**src/rtl/gfg_video_pkg.sv**
```systemverilog
// Shared video timing definitions: vertical FSM encoding and default 640x480 timing.
package gfg_video_pkg;

    // Vertical region of the frame; each state starts on a line boundary.
    typedef enum logic [1:0] {
        VVis  = 2'd0,
        VFp   = 2'd1,
        VSync = 2'd2,
        VBp   = 2'd3
    } v_state_e;

    localparam int unsigned DEF_H_ACTIVE = 640;
    localparam int unsigned DEF_H_FRONT  = 16;
    localparam int unsigned DEF_H_SYNC   = 96;
    localparam int unsigned DEF_H_BACK   = 48;
    localparam int unsigned DEF_V_ACTIVE = 480;
    localparam int unsigned DEF_V_FRONT  = 10;
    localparam int unsigned DEF_V_SYNC   = 2;
    localparam int unsigned DEF_V_BACK   = 33;
    localparam int unsigned DEF_PIXEL_W  = 12;
    localparam int unsigned DEF_ADDR_W   = 19;

endpackage

```
**src/rtl/display_scanout_controller_if.sv**
```systemverilog
// Frame buffer read port: address out, data back one cycle later, plus buffer select.
interface display_scanout_controller_if #(
    parameter int unsigned ADDR_W  = 19,
    parameter int unsigned PIXEL_W = 12
);
    logic [ADDR_W-1:0]  rd_addr;
    logic [PIXEL_W-1:0] rd_data;
    logic               read_buffer_sel;

    modport master (output rd_addr, output read_buffer_sel, input rd_data);
    modport slave  (input rd_addr, input read_buffer_sel, output rd_data);
endinterface

```
**src/rtl/video_timing_counter.sv**
```systemverilog
// Horizontal/vertical raster counters, vertical region FSM and region decode.
module video_timing_counter
    import gfg_video_pkg::*;
#(
    parameter int unsigned H_ACTIVE = DEF_H_ACTIVE,
    parameter int unsigned H_FRONT  = DEF_H_FRONT,
    parameter int unsigned H_SYNC   = DEF_H_SYNC,
    parameter int unsigned H_BACK   = DEF_H_BACK,
    parameter int unsigned V_ACTIVE = DEF_V_ACTIVE,
    parameter int unsigned V_FRONT  = DEF_V_FRONT,
    parameter int unsigned V_SYNC   = DEF_V_SYNC,
    parameter int unsigned V_BACK   = DEF_V_BACK
) (
    input  logic i_clk,
    input  logic i_arst,
    output logic o_visible,
    output logic o_hsync_n,
    output logic o_vsync_n,
    output logic o_frame_end,
    output logic o_swap_window_next
);
    localparam int unsigned H_TOTAL  = H_ACTIVE + H_FRONT + H_SYNC + H_BACK;
    localparam int unsigned V_TOTAL  = V_ACTIVE + V_FRONT + V_SYNC + V_BACK;
    localparam int unsigned HCNT_W   = (H_TOTAL > 1) ? $clog2(H_TOTAL) : 1;
    localparam int unsigned VCNT_W   = (V_TOTAL > 1) ? $clog2(V_TOTAL) : 1;
    localparam int unsigned HS_START = H_ACTIVE + H_FRONT;
    localparam int unsigned HS_END   = HS_START + H_SYNC;

    logic [HCNT_W-1:0] h_cnt_q, h_cnt_d;
    logic [VCNT_W-1:0] v_cnt_q, v_cnt_d;
    v_state_e          v_state_q, v_state_d;
    int unsigned       h_pos, v_pos, v_pos_next;
    logic              h_last, v_last;

    assign h_pos      = 32'(h_cnt_q);
    assign v_pos      = 32'(v_cnt_q);
    assign v_pos_next = 32'(v_cnt_d);
    assign h_last     = (h_pos == H_TOTAL - 1);
    assign v_last     = (v_pos == V_TOTAL - 1);

    // Next raster position; the vertical side only moves when a line wraps.
    always_comb begin
        h_cnt_d   = h_last ? '0 : h_cnt_q + HCNT_W'(1);
        v_cnt_d   = v_cnt_q;
        v_state_d = v_state_q;
        if (h_last) begin
            v_cnt_d = v_last ? '0 : v_cnt_q + VCNT_W'(1);
            case (v_state_q)
                VVis:    if (v_pos == V_ACTIVE - 1) v_state_d = VFp;
                VFp:     if (v_pos == V_ACTIVE + V_FRONT - 1) v_state_d = VSync;
                VSync:   if (v_pos == V_ACTIVE + V_FRONT + V_SYNC - 1) v_state_d = VBp;
                VBp:     if (v_last) v_state_d = VVis;
                default: v_state_d = VVis;
            endcase
        end
    end

    // Counter and vertical FSM state registers.
    always_ff @(posedge i_clk or posedge i_arst) begin
        if (i_arst) begin
            h_cnt_q   <= '0;
            v_cnt_q   <= '0;
            v_state_q <= VVis;
        end else begin
            h_cnt_q   <= h_cnt_d;
            v_cnt_q   <= v_cnt_d;
            v_state_q <= v_state_d;
        end
    end

    assign o_visible   = (h_pos < H_ACTIVE) && (v_state_q == VVis);
    assign o_hsync_n   = !((h_pos >= HS_START) && (h_pos < HS_END));
    assign o_vsync_n   = (v_state_q != VSync);
    assign o_frame_end = h_last && v_last;
    // Decoded from the next line so the registered flag lines up with v_cnt.
    assign o_swap_window_next = (v_pos_next >= V_ACTIVE) && (v_pos_next <= V_TOTAL - 2);

endmodule

```
**src/rtl/display_scanout_controller.sv**
```systemverilog
// Scans a double-buffered frame out to a video port with a two-stage output pipeline.
module display_scanout_controller
    import gfg_video_pkg::*;
#(
    parameter int unsigned H_ACTIVE = DEF_H_ACTIVE,
    parameter int unsigned H_FRONT  = DEF_H_FRONT,
    parameter int unsigned H_SYNC   = DEF_H_SYNC,
    parameter int unsigned H_BACK   = DEF_H_BACK,
    parameter int unsigned V_ACTIVE = DEF_V_ACTIVE,
    parameter int unsigned V_FRONT  = DEF_V_FRONT,
    parameter int unsigned V_SYNC   = DEF_V_SYNC,
    parameter int unsigned V_BACK   = DEF_V_BACK,
    parameter int unsigned PIXEL_W  = DEF_PIXEL_W,
    parameter int unsigned ADDR_W   = DEF_ADDR_W
) (
    input  logic                         i_clk,
    input  logic                         i_arst,
    input  logic                         i_rasterization_target,
    output logic                         o_frame_buffer_swap_allowed,
    display_scanout_controller_if.master fb,
    output logic                         o_hsync,
    output logic                         o_vsync,
    output logic                         o_de,
    output logic [PIXEL_W-1:0]           o_pixel
);
    logic visible, hsync_n, vsync_n, frame_end, swap_window_next;

    video_timing_counter #(
        .H_ACTIVE (H_ACTIVE),
        .H_FRONT  (H_FRONT),
        .H_SYNC   (H_SYNC),
        .H_BACK   (H_BACK),
        .V_ACTIVE (V_ACTIVE),
        .V_FRONT  (V_FRONT),
        .V_SYNC   (V_SYNC),
        .V_BACK   (V_BACK)
    ) u_timing (
        .i_clk              (i_clk),
        .i_arst             (i_arst),
        .o_visible          (visible),
        .o_hsync_n          (hsync_n),
        .o_vsync_n          (vsync_n),
        .o_frame_end        (frame_end),
        .o_swap_window_next (swap_window_next)
    );

    logic [ADDR_W-1:0]  rd_addr_q, rd_addr_d;
    logic               read_sel_q, read_sel_d;
    logic               swap_q, swap_d;
    logic               de_s1_q, de_s1_d, hsync_s1_q, hsync_s1_d, vsync_s1_q, vsync_s1_d;
    logic               de_q, de_d, hsync_q, hsync_d, vsync_q, vsync_d;
    logic [PIXEL_W-1:0] pixel_q, pixel_d;

    // Address counts visible pixels; buffer select only changes at the very end of a frame.
    always_comb begin
        rd_addr_d = rd_addr_q;
        if (frame_end) begin
            rd_addr_d = '0;
        end else if (visible) begin
            rd_addr_d = rd_addr_q + ADDR_W'(1);
        end
        read_sel_d = frame_end ? ~i_rasterization_target : read_sel_q;
        swap_d     = swap_window_next;
    end

    // Stage 1 waits for the RAM read; stage 2 pairs the controls with the returned pixel.
    always_comb begin
        de_s1_d    = visible;
        hsync_s1_d = hsync_n;
        vsync_s1_d = vsync_n;
        de_d       = de_s1_q;
        hsync_d    = hsync_s1_q;
        vsync_d    = vsync_s1_q;
        pixel_d    = de_s1_q ? fb.rd_data : '0;
    end

    // All scanout state, cleared asynchronously so outputs go idle without a clock.
    always_ff @(posedge i_clk or posedge i_arst) begin
        if (i_arst) begin
            rd_addr_q  <= '0;
            read_sel_q <= 1'b1;
            swap_q     <= 1'b0;
            de_s1_q    <= 1'b0;
            hsync_s1_q <= 1'b1;
            vsync_s1_q <= 1'b1;
            de_q       <= 1'b0;
            hsync_q    <= 1'b1;
            vsync_q    <= 1'b1;
            pixel_q    <= '0;
        end else begin
            rd_addr_q  <= rd_addr_d;
            read_sel_q <= read_sel_d;
            swap_q     <= swap_d;
            de_s1_q    <= de_s1_d;
            hsync_s1_q <= hsync_s1_d;
            vsync_s1_q <= vsync_s1_d;
            de_q       <= de_d;
            hsync_q    <= hsync_d;
            vsync_q    <= vsync_d;
            pixel_q    <= pixel_d;
        end
    end

    assign fb.rd_addr                  = rd_addr_q;
    assign fb.read_buffer_sel          = read_sel_q;
    assign o_frame_buffer_swap_allowed = swap_q;
    assign o_hsync                     = hsync_q;
    assign o_vsync                     = vsync_q;
    assign o_de                        = de_q;
    assign o_pixel                     = pixel_q;

endmodule

```
**src/flat_wrapper.sv**
```systemverilog
// flat-port wrapper written by rule: the top's interface ports become plain ports
module display_scanout_controller_flat import gfg_video_pkg::*;
#(
    parameter int unsigned H_ACTIVE = DEF_H_ACTIVE,
    parameter int unsigned H_FRONT  = DEF_H_FRONT,
    parameter int unsigned H_SYNC   = DEF_H_SYNC,
    parameter int unsigned H_BACK   = DEF_H_BACK,
    parameter int unsigned V_ACTIVE = DEF_V_ACTIVE,
    parameter int unsigned V_FRONT  = DEF_V_FRONT,
    parameter int unsigned V_SYNC   = DEF_V_SYNC,
    parameter int unsigned V_BACK   = DEF_V_BACK,
    parameter int unsigned PIXEL_W  = DEF_PIXEL_W,
    parameter int unsigned ADDR_W   = DEF_ADDR_W
)
  (i_clk, i_arst, i_rasterization_target, o_frame_buffer_swap_allowed, o_hsync, o_vsync, o_de, o_pixel, fb_rd_addr, fb_read_buffer_sel, fb_rd_data);
  display_scanout_controller_if #(.ADDR_W(ADDR_W), .PIXEL_W(PIXEL_W)) fb_i ();
  input  logic i_clk;
  input  logic i_arst;
  input  logic i_rasterization_target;
  output logic o_frame_buffer_swap_allowed;
  output logic o_hsync;
  output logic o_vsync;
  output logic o_de;
  output logic [PIXEL_W-1:0] o_pixel;
  output wire logic [$bits(fb_i.rd_addr)-1:0] fb_rd_addr;
  output wire logic [$bits(fb_i.read_buffer_sel)-1:0] fb_read_buffer_sel;
  input wire logic [$bits(fb_i.rd_data)-1:0] fb_rd_data;
  assign fb_rd_addr = fb_i.rd_addr;
  assign fb_read_buffer_sel = fb_i.read_buffer_sel;
  assign fb_i.rd_data = fb_rd_data;
  display_scanout_controller #(.H_ACTIVE(H_ACTIVE), .H_FRONT(H_FRONT), .H_SYNC(H_SYNC), .H_BACK(H_BACK), .V_ACTIVE(V_ACTIVE), .V_FRONT(V_FRONT), .V_SYNC(V_SYNC), .V_BACK(V_BACK), .PIXEL_W(PIXEL_W), .ADDR_W(ADDR_W)) u_core (.i_clk(i_clk), .i_arst(i_arst), .i_rasterization_target(i_rasterization_target), .o_frame_buffer_swap_allowed(o_frame_buffer_swap_allowed), .fb(fb_i), .o_hsync(o_hsync), .o_vsync(o_vsync), .o_de(o_de), .o_pixel(o_pixel));
endmodule
```
**config.mk**
```make
export PLATFORM = ihp-sg13g2
export DESIGN_NAME = display_scanout_controller_flat
export DESIGN_NICKNAME = d
export VERILOG_FILES = /design/src/rtl/gfg_video_pkg.sv /design/src/rtl/display_scanout_controller_if.sv /design/src/rtl/video_timing_counter.sv /design/src/rtl/display_scanout_controller.sv /design/src/flat_wrapper.sv
export SDC_FILE = /design/constraint.sdc
export NUM_CORES = 1
export LEC_CHECK = 0
export ABC_AREA = 1
export BUFFER_PORTS_ARGS = -buffer_cell sg13g2_buf_2
export CAP_MARGIN = 20
export CORE_MARGIN = 20
export CORE_UTILIZATION = 55
export CTS_CLUSTER_SIZE = 7
export DETAILED_ROUTE_END_ITERATION = 10
export MAX_ROUTING_LAYER = Metal4
export PLACE_DENSITY = 0.8
export SLEW_MARGIN = 20
export SYNTH_ARGS = -nofsm -noshare
export SYNTH_HDL_FRONTEND = slang
export SYNTH_SLANG_ARGS = --single-unit
```
**constraint.sdc**
```tcl
create_clock -name i_clk -period 3.15 [get_ports i_clk]
set_clock_uncertainty 0.05 [all_clocks]
set_input_delay 0.4725 -clock i_clk [delete_from_list [all_inputs] [get_ports i_clk]]
set_output_delay 0.4725 -clock i_clk [all_outputs]
set_load 0.02 [all_outputs]
```
# Word-level counts from Yosys, hierarchy flattened
# Cells that the tools add are included.
[totals]
regBits = 61
[classes]
n_addsub = 3
n_lt_le_gt_ge = 5
n_eq_ne = 13
n_mux = 11
bitwise = 1
n_reduce_logical = 8
[op_table]
columns = ["operator", "count"]
rows = [
  ["two-way mux 19 bit", 2],
  ["== test 10 x 9 -> 1 bit, second input constant", 3],
  ["two-way mux 10 bit", 3],
  ["adder 10 x 1 -> 10 bit, second input constant", 2],
  ["== test 10 bit, second input constant", 2],
  ["< comparator 10 bit, second input constant", 2],
  ["adder 19 x 1 -> 19 bit, second input constant", 1],
  ["two-way mux 12 bit", 1],
  ["greater-or-equal comparator 10 bit, second input constant", 1],
  ["greater-or-equal comparator 10 x 9 -> 1 bit, second input constant", 1],
  ["less-or-equal comparator 10 bit, second input constant", 1],
  ["inequality test 2 bit, second input constant", 5],
  ["two-way mux 2 bit", 4],
  ["one-hot mux 2 bit (4 select lines)", 1],
  ["AND reduction 5 bit", 1],
  ["== test 2 bit, second input constant", 2],
  ["logical AND 1 bit", 4],
  ["== test 2 x 1 -> 1 bit, second input constant", 1],
  ["zero test 2 bit", 1],
  ["nonzero test 2 bit", 1],
  ["zero test 1 bit", 1],
  ["NOT 1 bit", 1],
]

# Logic depth before layout (Yosys ltp)
# Gate-level depths: netlist (run 1).
[logic_depth]
depth_word = 5
ltp_mapped = 12

# Hierarchy
# Synthesis (run 1) repeated with hierarchy kept, for this count alone.
[hier_totals]
cells_unflattened = 309
area_unflattened_um2 = 5018.6
[by_module_without_submodules]
columns = ["module", "n_inst", "cells_each", "area_per_inst_um2", "seq_area_each_um2"]
rows = [
  ["display_scanout_controller", 1, 158, 2835.9, 1910.6],
  ["video_timing_counter", 1, 151, 2182.7, 1077.8],
]

# Worst setup path before layout (run 1)
# Ideal clock, no wire load.
[synth_timing]
path_type = "reg-to-reg"
start = "register u_core.rd_addr_q[0], in the netlist u_core.fb.rd_addr[0]"
end = "register u_core.rd_addr_q[15], in the netlist u_core.fb.rd_addr[15]"
setup_time_ns = 0.120
arrival_time_ns = 1.152
slack_ns = 1.828
stages_incl_launch_ff = 13
period_less_slack_ns = 1.322
path_cell_list = "dfrbpq_1 > nand3_1 > nor2_1 > nand2_1 > nor2_2 > nand2_2 > nor3_2 > nand2_1 > nor2_2 > nand2_2 > nor2_1 > nor2_1 > nor2_1"
[synth_via]
elab_chain_len = 3
[synth_lines]
columns = ["item", "line_no", "source"]
rows = [
  ["start, declared", "display_scanout_controller.sv:47", "logic [ADDR_W-1:0] rd_addr_q, rd_addr_d;"],
  ["start signal, assigned", "display_scanout_controller.sv:91", "rd_addr_q <= rd_addr_d;"],
  ["adder 19 x 1 -> 19 bit", "display_scanout_controller.sv:60", "rd_addr_d = rd_addr_q + ADDR_W'(1);"],
  ["two-way mux 19 bit", "display_scanout_controller.sv:59", "end else if (visible) begin"],
  ["two-way mux 19 bit", "display_scanout_controller.sv:57", "if (frame_end) begin"],
]
# Every way passes these cells. The select of a mux whose other input is x is not followed.
# A chain may end at the register's enable or synchronous reset.

# Worst setup path after layout (run 1)
[layout_timing]
start = "register u_core.u_timing.h_cnt_q[0]"
end = "register u_core.swap_q, in the netlist u_core.o_frame_buffer_swap_allowed"
[layout_via]
elab_chain_len = 4
elab_cells_between_ends = 5
classes_between = "order compare (2); eq/ne (1); mux (1); reduce/logical (1)"
[layout_lines]
columns = ["item", "line_no", "source"]
rows = [
  ["start, declared", "video_timing_counter.sv:29", "logic [HCNT_W-1:0] h_cnt_q, h_cnt_d;"],
  ["start signal, assigned", "video_timing_counter.sv:65", "h_cnt_q <= h_cnt_d;"],
  ["== test 10 bit (*)", "video_timing_counter.sv:38", "assign h_last = (h_pos == H_TOTAL - 1);"],
  ["two-way mux 10 bit (*)", "video_timing_counter.sv:46", "if (h_last) begin"],
  ["greater-or-equal comparator 10 x 9 -> 1 bit or less-or-equal comparator 10 bit (tied branches)", "video_timing_counter.sv:76", "assign o_swap_window_next = (v_pos_next >= V_ACTIVE) && (v_pos_next <= V_TOTAL - 2);"],
  ["logical AND 1 bit (*)", "video_timing_counter.sv:76", ""],
  ["named net u_core.swap_d", "display_scanout_controller.sv:49", "logic swap_q, swap_d;"],
  ["end signal, assigned", "display_scanout_controller.sv:93", "swap_q <= swap_d;"],
  ["end, declared", "display_scanout_controller.sv:49", ""],
]
# Mark *: on every way through the listed nets, which the timed path passes. The rest lies on a longest branch.

==> reports/results.ini, run 1 <==
[run_status]
status=finished with violations
violations=fanout limit

[clock_tree]
cts_resized=0
ctsHoldBuffers=0
h-tree-depth=4
clockBufferDepth=2
numCtsBuffers=17
numClockSinks=61
cts_root_buffer=buf_4
postCtsSetupBuffers=0
clk_latency_ns=0.33
cts_tree=done
clkTransAtPathRegs_ns=0.03

[critical_path]
cp_common_cell=nand2_1
critical-path-top-delay-family=simple AND/OR/NAND/NOR gates
worst-path-max-fanout=6
critPathArrivalTime_ns=1.69
r2r_slack_ns=1.62
cp_data_required_time_ns=3.31
crit_path_end_kind=flip-flop
worstSetupPathType=reg2reg
start_kind=flip-flop
cp_cell_sequence=nand2_2 > nor3_2 > nand4_1 > nor3_2 > nand2_1 > nand2_1 > nand3_1 > nor2_1 > nand2_1 > nand2_1
cp_num_buf_inv=0
cpPeakStageDelay_ns=0.25
slowest_stage=nand4_1

[finish]
final_cell_area_sq_um=6090
syn_to_final_growth_pct=18.3
diodes=0
multi_input_area_sq_um=1820
finalNonFillerCells=406
layout.nets=420
fill_cells=419
seq_area_sq_um=2990
drive_gt1_share_pct=20.2

[power_and_ir_drop]
comb_power_share_pct=1.9
sw_frac_of_total_pct=14.1
power_frac_seq_pct=62.2
vdd_ir_drop_max_v=0.00614
power_switching_uw=235
p_leak_uw=0.202
clockPowerShare_pct=36.0
internal_power_uw=1430
power_density_nw_per_um2=274

[synth]
synthesis.area_sq_um=5140
ys_warn_count=1
synthFlopType=dfrbpq_1
synth-seq-area-share_pct=58.1
synth_cell_types=23
synth_most_common_cell=dfrbpq_1
synth_top_area_share_pct=58.1
synthTopCellsByCount=61 x dfrbpq_1, 58 x inv_1, 53 x nand2_1, 40 x nor2_1, 21 x nor3_1
synth_area_leaders=dfrbpq_1 58%, nand2_1 7.5%, inv_1 6.1%, nor2_1 5.6%, nor3_1 3.7%
syn_area_per_cell_sq_um=15.8
syn_nets=340
syn_inst=325
synth_largest_area_cell=dfrbpq_1
synth_seq_cells=61

[timing]
drv_slew=0
fmax_mhz=653
worstMarginPinSlew_ns=0.267
tns_ns=0
layout_min_cycle_time_ns=1.53
relSlewSlack_pct=89.4
drv_fanout=1
grt_setup_unrepaired=no
hold_violations=0
hold_slack_ns=0.145
period_share_pct=48.6
setup_viol=0

[drt]
vias=2234
drc_errors=0
routed_wl_um=8770
drt_pass1_iterations=4
vias_per_cell=5.50
wire_per_inst_um=21.6
ant_nets=0
drt_iter0_markers=97

[floorplan]
die_w_um=137
die_h_um=137
core.rowCount=24
dieArea_sq_um=18700
nWellTaps=0
start_util_pct=58.8
coreArea_sq_um=8750
ios=51

[placed_design]
place.gp.congestion=0.612
dp_hpwl_um=6870
placed_cells=386
placed_area_sq_um=5680
port_buffers=50

[global_route]
grt_max_degree=17
grt_pass1_vias=2346
antenna_found_initial=0
grt.total_usage_pct=9.59
overflow=0
grt_pass1_wl_um=14200

[flow_run]
maxCapViolCount=0

[hold_path]
min_path_type=reg2reg

-- per-stage QoR --
step	util, %	power (uW)	setup WS (ns)
finish	69.5	1670	1.62
global route	69.5	1710	1.45
CTS	69.5	1680	1.64
detailed placement	64.9	1080	1.65
global placement	64.9	1080	1.70
floorplan	-	1060	1.35
-- cells by family after synthesis --
group           count (synthesis)  synth area share (%)
buf+inv                        61                  6.56
compound gates                 18                  3.32
flops                          61                  58.1
simple gates                  175                  29.2
xor+xnor                       10                  2.82
-- flip-flops by register name (all words and copies together), names as in the netlist, 2 cells and up --
register / cells
u_core.u_timing.v_state_q: 2
u_core.o_pixel: 12
u_core.u_timing.v_cnt_q: 10
u_core.fb.rd_addr: 19
u_core.u_timing.h_cnt_q: 10
-- power by group through the flow --
stage          logic, uW  registers [uW]  clock network, uW
2_1_floorplan       10.1            1050                  0
3_3_place_gp        31.5            1040                  0
3_5_place_dp        31.9            1040                  0
4_1_cts             32.2            1040                611
5_1_grt             34.6            1030                644
6_report            31.4            1040                599
-- per-layer routing --
metal   global-route usage [%]  wire [um]  vias to the layer above
Metal4                       0        219                        0
Metal5                       -          0                        -
Metal3                    11.0       3880                       37
Metal1                       -          -                     1240
Metal2                    17.3       4670                      957
-- worst paths after layout --
check | to | from | cells past startpoint
min in group asynchronous | u_core.u_timing.v_state_q[0] | i_arst | 2
hold reg to reg | u_core.o_hsync | u_core.hsync_d | 0
max in group asynchronous | u_core.u_timing.h_cnt_q[4] | i_arst | 4
setup reg to reg | u_core.o_frame_buffer_swap_allowed | u_core.u_timing.h_cnt_q[0] | 10
hold / removal | u_core.o_hsync | u_core.hsync_d | 0
setup / recovery | u_core.o_frame_buffer_swap_allowed | u_core.u_timing.h_cnt_q[0] | 10
-- cells in the final DEF (no fill, tap or decap), drive strengths merged --
cell type   n
nor4        6
and3        1
nand2      58
nor2       44
xor2        2
dfrbpq     61
buf        79
o21ai       5
xnor2       8
nand4       7
a21oi      11
inv        63
nand3b      3
nor2b       8
nor3       25
a21o        2
nand3      20
and2        1
nand2b      2
-- area by class of cell --
type / count / share of cell area, %
Sequential cell: 61 / 49.1
Inverter: 60 / 5.43
Clock buffer: 17 / 6.44
Multi-Input combinational cell: 203 / 29.9
Timing Repair Buffer: 62 / 8.88
Clock inverter: 3 / 0.268
No activity file was read; power rests on OpenSTA's default activity.
==> run 2: changes to the inputs <==
--- a/config.mk
+++ b/config.mk
@@ -5,7 +5,7 @@
 export SDC_FILE = /design/constraint.sdc
 export NUM_CORES = 1
 export LEC_CHECK = 0
-export ABC_AREA = 1
+export ABC_AREA = 0
 export BUFFER_PORTS_ARGS = -buffer_cell sg13g2_buf_2
 export CAP_MARGIN = 20
 export CORE_MARGIN = 20
@@ -13,7 +13,7 @@
 export CTS_CLUSTER_SIZE = 7
 export DETAILED_ROUTE_END_ITERATION = 10
 export MAX_ROUTING_LAYER = Metal4
-export PLACE_DENSITY = 0.8
+export PLACE_DENSITY = 0.81
 export SLEW_MARGIN = 20
 export SYNTH_ARGS = -nofsm -noshare
 export SYNTH_HDL_FRONTEND = slang
==> constraint.sdc (replaced) <==
create_clock -name i_clk -period 1.45 [get_ports i_clk]
set_clock_uncertainty 0.05 [all_clocks]
set_input_delay 0.2175 -clock i_clk [delete_from_list [all_inputs] [get_ports i_clk]]
set_output_delay 0.2175 -clock i_clk [all_outputs]
set_load 0.02 [all_outputs]
==> run 2 against run 1 <==
The run still ends with fanout limit unresolved. Die area is 1.6% lower. Register-to-register slack worse by 1.5 ns. Global-route usage grew 1.0 points. Setup slack got worse by 1.5 ns. Sequential share of layout area fell by 1.0 points. Flip-flop and latch count is the same. Sequential power up 120%.
==> reports/results.ini, run 2 <==
[floorplan]
coreArea_sq_um=8620  ; -1.5%
start_util_pct=58.3  ; -0.46 points
die_h_um=136  ; -0.80%
ios=51  ; unchanged
dieArea_sq_um=18400  ; -1.6%
core.rowCount=24  ; unchanged
die_w_um=136  ; -0.80%
nWellTaps=0  ; unchanged

[power_and_ir_drop]
p_leak_uw=0.198  ; -2.2%
power_density_nw_per_um2=588  ; +110%
vdd_ir_drop_max_v=0.00708  ; +15%
power_uw=3660  ; +120%

[finish]
final_cell_mix=61 x dfrbpq_1, 56 x buf_2, 30 x nor2_1
layout.nets=378  ; -10%
finalNonFillerCells=364  ; -10%
fill_cells=354  ; -16%
syn_to_final_growth_pct=23.6
fin_util_pct=72.1  ; +2.6 points
diodes=0  ; unchanged
final_cell_area_sq_um=6220  ; +2.1%
largest_register_ffs=19  ; unchanged
final_common_cell=dfrbpq_1
drive_gt1_share_pct=21.4  ; +1.2 points

[timing]
period_share_pct=92.7  ; +44 points
worstMarginPinSlew_ns=0.257  ; -0.00993 ns
drv_fanout=1  ; unchanged
grt_setup_unrepaired=no
drv_slew=0  ; unchanged
tns_ns=0  ; unchanged
fmax_mhz=744  ; +14%
hold_violations=0  ; unchanged
relSlewSlack_pct=89.8  ; +0.40 points
layout_min_cycle_time_ns=1.34  ; -0.188 ns
setup_viol=0  ; unchanged

[drt]
wl_metal4_um=349  ; +59%
wl_metal2_um=5470  ; +17%
routed_wl_um=9790  ; +12%
ant_nets=0  ; unchanged
wl_metal3_um=3970  ; +2.3%
drt_pass1_iterations=4  ; unchanged
drc_errors=0  ; unchanged
wire_per_inst_um=26.9  ; +24%
highest_layer=Metal4
vias_per_cell=6.15  ; +12%
vias=2239  ; +0.22%
drt_iter0_markers=85  ; -12%

[clock_tree]
postCtsSetupBuffers=0  ; unchanged
h-tree-depth=4  ; unchanged
numCtsBuffers=17  ; unchanged
clockBufferDepth=2  ; unchanged
numClockSinks=61  ; unchanged
cts_tree=done
cts_root_buffer=buf_4
clk_latency_ns=0.33  ; about the same
clkTransAtPathRegs_ns=0.03  ; about the same

[critical_path]
cpPeakStageDelay_ns=0.24  ; about the same
slowest_stage=dfrbpq_1
critPathArrivalTime_ns=1.50  ; -0.19 ns
cp_common_cell=nand4_1
cp_cell_sequence=and2_1 > nand4_1 > buf_1 > nor3_2 > nand4_1 > xnor2_1
crit_path_end_kind=flip-flop
critical-path-top-delay-family=simple AND/OR/NAND/NOR gates
worstSetupPathType=reg2reg
worst-path-max-fanout=7  ; +1
start_kind=flip-flop
cp_num_buf_inv=1  ; +1
cp_data_required_time_ns=1.61  ; -1.70 ns

[global_route]
grt.total_usage_pct=10.6  ; +1.0 points
grt_pass1_vias=2271  ; -3.2%
grt_pass1_wl_um=15200  ; +7.2%
grt_max_degree=17  ; unchanged
overflow=0  ; unchanged
antenna_found_initial=0  ; unchanged

[synth]
synthTopCellsByCount=61 x dfrbpq_1, 30 x nor2_1, 20 x and2_1, 20 x xor2_1, 17 x nand3_1
synth_cell_types=32  ; +39%
synth_most_common_cell=dfrbpq_1
syn_area_per_cell_sq_um=19.2  ; +21%
synth_top_area_share_pct=59.4  ; +1.3 points
ys_warn_count=1  ; unchanged
synth_area_leaders=dfrbpq_1 59%, xor2_1 5.8%, nor2_1 4.3%, and2_1 3.6%, xnor2_1 3.2%
synth_largest_area_cell=dfrbpq_1
synth-seq-area-share_pct=59.4  ; +1.3 points
synthesis.area_sq_um=5030  ; -2.3%
synth_seq_cells=61  ; unchanged
syn_nets=277  ; -19%
synthFlopType=dfrbpq_1
syn_inst=262  ; -19%

[run_status]
status=finished with violations
violations=fanout limit

[hold_path]
min_path_type=in2reg

[flow_run]
maxCapViolCount=0  ; unchanged

[placed_design]
dp_hpwl_um=6170  ; -10%
placed_cells=332  ; -14%
port_buffers=50  ; unchanged
place.gp.congestion=0.553  ; -9.5%
placed_area_sq_um=5610  ; -1.2%

==> run 2: worst paths after layout <==
| kind | end | cells after the start | start | slack [ns] |
|---|---|---|---|---|
| setup / recovery | u_core.u_timing.v_cnt_q[8] | 6 | u_core.u_timing.h_cnt_q[8] | 0.11 |
| hold / removal | u_core.fb.read_buffer_sel | 3 | i_rasterization_target | 0.02 |
| setup reg to reg | u_core.u_timing.v_cnt_q[8] | 6 | u_core.u_timing.h_cnt_q[8] | 0.11 |
| hold reg to reg | u_core.o_vsync | 0 | u_core.vsync_d | 0.14 |
| max in group asynchronous | u_core.o_pixel[1] | 4 | i_arst | 0.86 |
| min in group asynchronous | u_core.u_timing.h_cnt_q[9] | 2 | i_arst | 0.08 |
==> run 2: layer usage <==
layer	track usage [%]	up-vias
Metal5	-	-
Metal4	0.338	0
Metal3	10.7	59
Metal2	20.8	1031
Metal1	-	1149
==> run 2: kinds of logic (layout without fill, tap and decap cells) <==
| kind of cell | after synthesis | after routing | synth area share [%] |
|---|---|---|---|
| multiplexers | 2 | 2 | 0.722 |
| AO/OA/AOI/OAI | 22 | 22 | 4.44 |
| AND/OR/NAND/NOR | 125 | 125 | 23.3 |
| buffers and inverters | 21 | 123 | 3.10 |
| flip-flops | 61 | 61 | 59.4 |
| XOR/XNOR | 31 | 31 | 8.95 |
==> run 2: report_power, final <==
group          total [uW]  switching (uW)  internal (uW)
clock network        1310             478            835
logic                94.2            47.7           46.5
registers            2250            3.36           2250
total                3660             529           3130
==> run 2: layout make-up <==
type	count	area, sq um	area share, %
Clock inverter	3	16.3	0.263
Timing Repair Buffer	90	864	13.9
Sequential cell	61	2990	48.1
Clock buffer	17	392	6.30
Inverter	13	72.6	1.17
Multi-Input combinational cell	180	1880	30.3
==> run 2: timing repair <==
| item | in CTS | in global routing |
|---|---|---|
| endpoints found under the setup margin | 0 | 1 |
| hold endpoints to repair | 12 | 0 |
| hold buffers | 12 | 0 |
| gates resized for setup | 0 | 1 |
==> run 2: worst reg2reg max path, stage delays in order (launching register included) <==
cell and delay (ns):
dfrbpq_1 0.24, and2_1 0.17, nand4_1 0.13, buf_1 0.17, nor3_2 0.19, nand4_1 0.17, xnor2_1 0.11
==> run 2: metrics by stage <==
stage	setup WS, ns	hold slack [ns]
2_1_floorplan	0.223	0.134
3_3_place_gp	0.170	0.136
3_5_place_dp	0.110	0.135
4_1_cts	0.0784	0.00936
5_1_grt	0.00635	0.0122
6_report	0.105	0.0248
==> run 3: changes to the inputs <==
--- a/config.mk
+++ b/config.mk
@@ -10,6 +10,7 @@
 export CAP_MARGIN = 20
 export CORE_MARGIN = 20
 export CORE_UTILIZATION = 55
+export CTS_BUF_LIST = sg13g2_buf_16
 export CTS_CLUSTER_SIZE = 7
 export DETAILED_ROUTE_END_ITERATION = 10
 export MAX_ROUTING_LAYER = Metal4
==> run 3 against run 2 <==
The run still ends with fanout limit unresolved. Via count is 2.7% lower. Register-to-register slack hardly changed. Critical path depth stayed put. Clock power is 74% higher. Flip-flop and latch count stayed put. Fmax is 0.15% lower. Sequential power hardly changed. Critical endpoint unchanged. Worst hold slack better by 0.085 ns. Die area stayed put. Power is 26% higher. First-iteration DRC count is 54% higher. Combinational power is 24% lower.
==> reports/results.ini, run 3 (synthesis results as in run 2) <==
[timing]
hold_violations=0  ; unchanged
tns_ns=0  ; unchanged
setup_viol=0  ; unchanged
grt_setup_unrepaired=no
relSlewSlack_pct=89.9  ; +0.12 points
period_share_pct=92.9  ; +0.14 points
worstMarginPinSlew_ns=0.254  ; -0.00312 ns
fmax_mhz=743  ; -0.15%
layout_min_cycle_time_ns=1.35  ; +0.00204 ns
drv_fanout=1  ; unchanged
drv_slew=0  ; unchanged

[drt]
drc_errors=0  ; unchanged
wire_per_inst_um=26.6  ; -1.2%
wl_metal2_um=5120  ; -6.3%
vias_per_cell=6.19  ; +0.59%
wl_metal3_um=3920  ; -1.4%
drt_pass1_iterations=4  ; unchanged
routed_wl_um=9360  ; -4.4%
vias=2178  ; -2.7%
wl_metal4_um=316  ; -9.5%
ant_nets=0  ; unchanged
drt_iter0_markers=131  ; +54%

[critical_path]
critical-path-top-delay-family=simple AND/OR/NAND/NOR gates
cpPeakStageDelay_ns=0.24  ; about the same
worst-path-max-fanout=7  ; unchanged
critPathArrivalTime_ns=1.38  ; -0.12 ns
start_kind=flip-flop
cp_data_required_time_ns=1.48  ; -0.13 ns
crit_path_end_kind=flip-flop
cp_cell_sequence=and2_1 > nand4_1 > buf_1 > nor3_2 > nand4_1 > xnor2_1
slowest_stage=dfrbpq_1
cp_common_cell=nand4_1
cp_num_buf_inv=1  ; unchanged
worstSetupPathType=reg2reg

[flow_run]
maxCapViolCount=0  ; unchanged

[finish]
diodes=0  ; unchanged
final_common_cell=dfrbpq_1
fill_cells=334  ; -5.6%
final_cell_mix=61 x dfrbpq_1, 56 x buf_2, 30 x nor2_1
syn_to_final_growth_pct=27.3
largest_register_ffs=19  ; unchanged
layout.nets=366  ; -3.2%
fin_util_pct=74.2  ; +2.1 points
drive_gt1_share_pct=22.4  ; +1.0 points

[power_and_ir_drop]
internal_power_uw=3970  ; +27%
power_density_nw_per_um2=720  ; +22%
comb_power_share_pct=1.6  ; -1.0 points
vdd_ir_drop_max_v=0.0101  ; +43%
power_frac_seq_pct=48.9  ; -13 points
power_switching_uw=636  ; +20%
sw_frac_of_total_pct=13.8  ; -0.67 points
clockPowerShare_pct=49.5  ; +14 points
p_leak_uw=0.194  ; -1.9%

[floorplan]
ios=51  ; unchanged
die_h_um=136  ; unchanged
start_util_pct=58.3  ; unchanged
coreArea_sq_um=8620  ; unchanged
nWellTaps=0  ; unchanged
dieArea_sq_um=18400  ; unchanged
die_w_um=136  ; unchanged
core.rowCount=24  ; unchanged

[clock_tree]
clockBufferDepth=2  ; unchanged
numClockSinks=61  ; unchanged
ctsHoldBuffers=0  ; -12
clk_latency_ns=0.21  ; -0.12 ns
cts_tree=done
h-tree-depth=4  ; unchanged
clkTransAtPathRegs_ns=0.02  ; about the same
cts_root_buffer=buf_16
numCtsBuffers=17  ; unchanged

[global_route]
grt_pass1_wl_um=14800  ; -2.8%
overflow=0  ; unchanged
grt_max_degree=17  ; unchanged
antenna_found_initial=0  ; unchanged
grt.total_usage_pct=10.2  ; -0.46 points
grt_pass1_vias=2236  ; -1.5%

[placed_design]
dp_hpwl_um=6170  ; unchanged
place.gp.congestion=0.553  ; unchanged
port_buffers=50  ; unchanged

[run_status]
status=finished with violations
violations=fanout limit

[hold_path]
min_path_type=in2reg

run 3: changes by cell type in the layout (fill, tap and decap cells not counted):
cell           previous run  this run
buf_16                    0        17
buf_8                    16         0
dlygate4sd3_1            12         0
and4_1                    6         5
and4_2                    0         1
buf_4                     1         0
run 3: power by group through the flow:
stage          Sequential [uW]  Combinational [uW]  Clock [uW]
2_1_floorplan             2280                22.2           0
3_3_place_gp              2270                69.2           0
3_5_place_dp              2270                69.9           0
4_1_cts                   2250                72.9        2300
5_1_grt                   2250                76.5        2360
6_report                  2250                71.8        2280
run 3: area by class of cell:
type	instances	area, sq um	area share (%)
Clock buffer	17	771	12.0
Clock inverter	3	16.3	0.255
Inverter	13	72.6	1.13
Multi-Input combinational cell	180	1890	29.5
Sequential cell	61	2990	46.7
Timing Repair Buffer	78	668	10.4
run 3: worst register-to-register path, stage delays in order (launching register included):
cell	delay (ns)
dfrbpq_1	0.24
and2_1	0.17
nand4_1	0.13
buf_1	0.17
nor3_2	0.19
nand4_1	0.17
xnor2_1	0.11
run 3: final timing paths:
path / slack, ns / endpoint / start / cells after the start
worst max-delay path: 0.10 / u_core.u_timing.v_cnt_q[8] / u_core.u_timing.h_cnt_q[8] / 6
worst min-delay path: 0.11 / u_core.o_pixel[10] / fb_rd_data[10] / 2
worst max register to register: 0.10 / u_core.u_timing.v_cnt_q[8] / u_core.u_timing.h_cnt_q[8] / 6
worst min register to register: 0.13 / u_core.o_hsync / u_core.hsync_d / 0
max in group asynchronous: 0.75 / u_core.o_pixel[7] / i_arst / 4
min in group asynchronous: 0.20 / u_core.u_timing.h_cnt_q[9] / i_arst / 2
run 3: metrics by stage:
stage                     setup slack, ns  cells  power (uW)  area [sq um]  hold slack [ns]
after floorplan                     0.223    262        2300          5030            0.134
after global placement              0.170    332        2340          5610            0.136
after detailed placement            0.110    332        2340          5610            0.135
after CTS                           0.104    352        4630          6400           0.0897
after global routing              0.00404    352        4690          6400           0.0915
final                               0.103    352        4610          6400            0.110
run 3: repair_timing:
item | 4_1_cts | 5_1_grt
hold endpoints to repair | 0 | 0
setup buffers | 0 | 0
setup endpoints to repair | 0 | 3
resized for setup | 0 | 2
run 3: per-layer routing:
layer,GRT usage (%),vias to the layer above,share of wire (%)
Metal4,0.130,0,3.4
Metal2,19.6,998,55
Metal3,10.6,51,42
Metal5,-,-,0
Metal1,-,1129,-
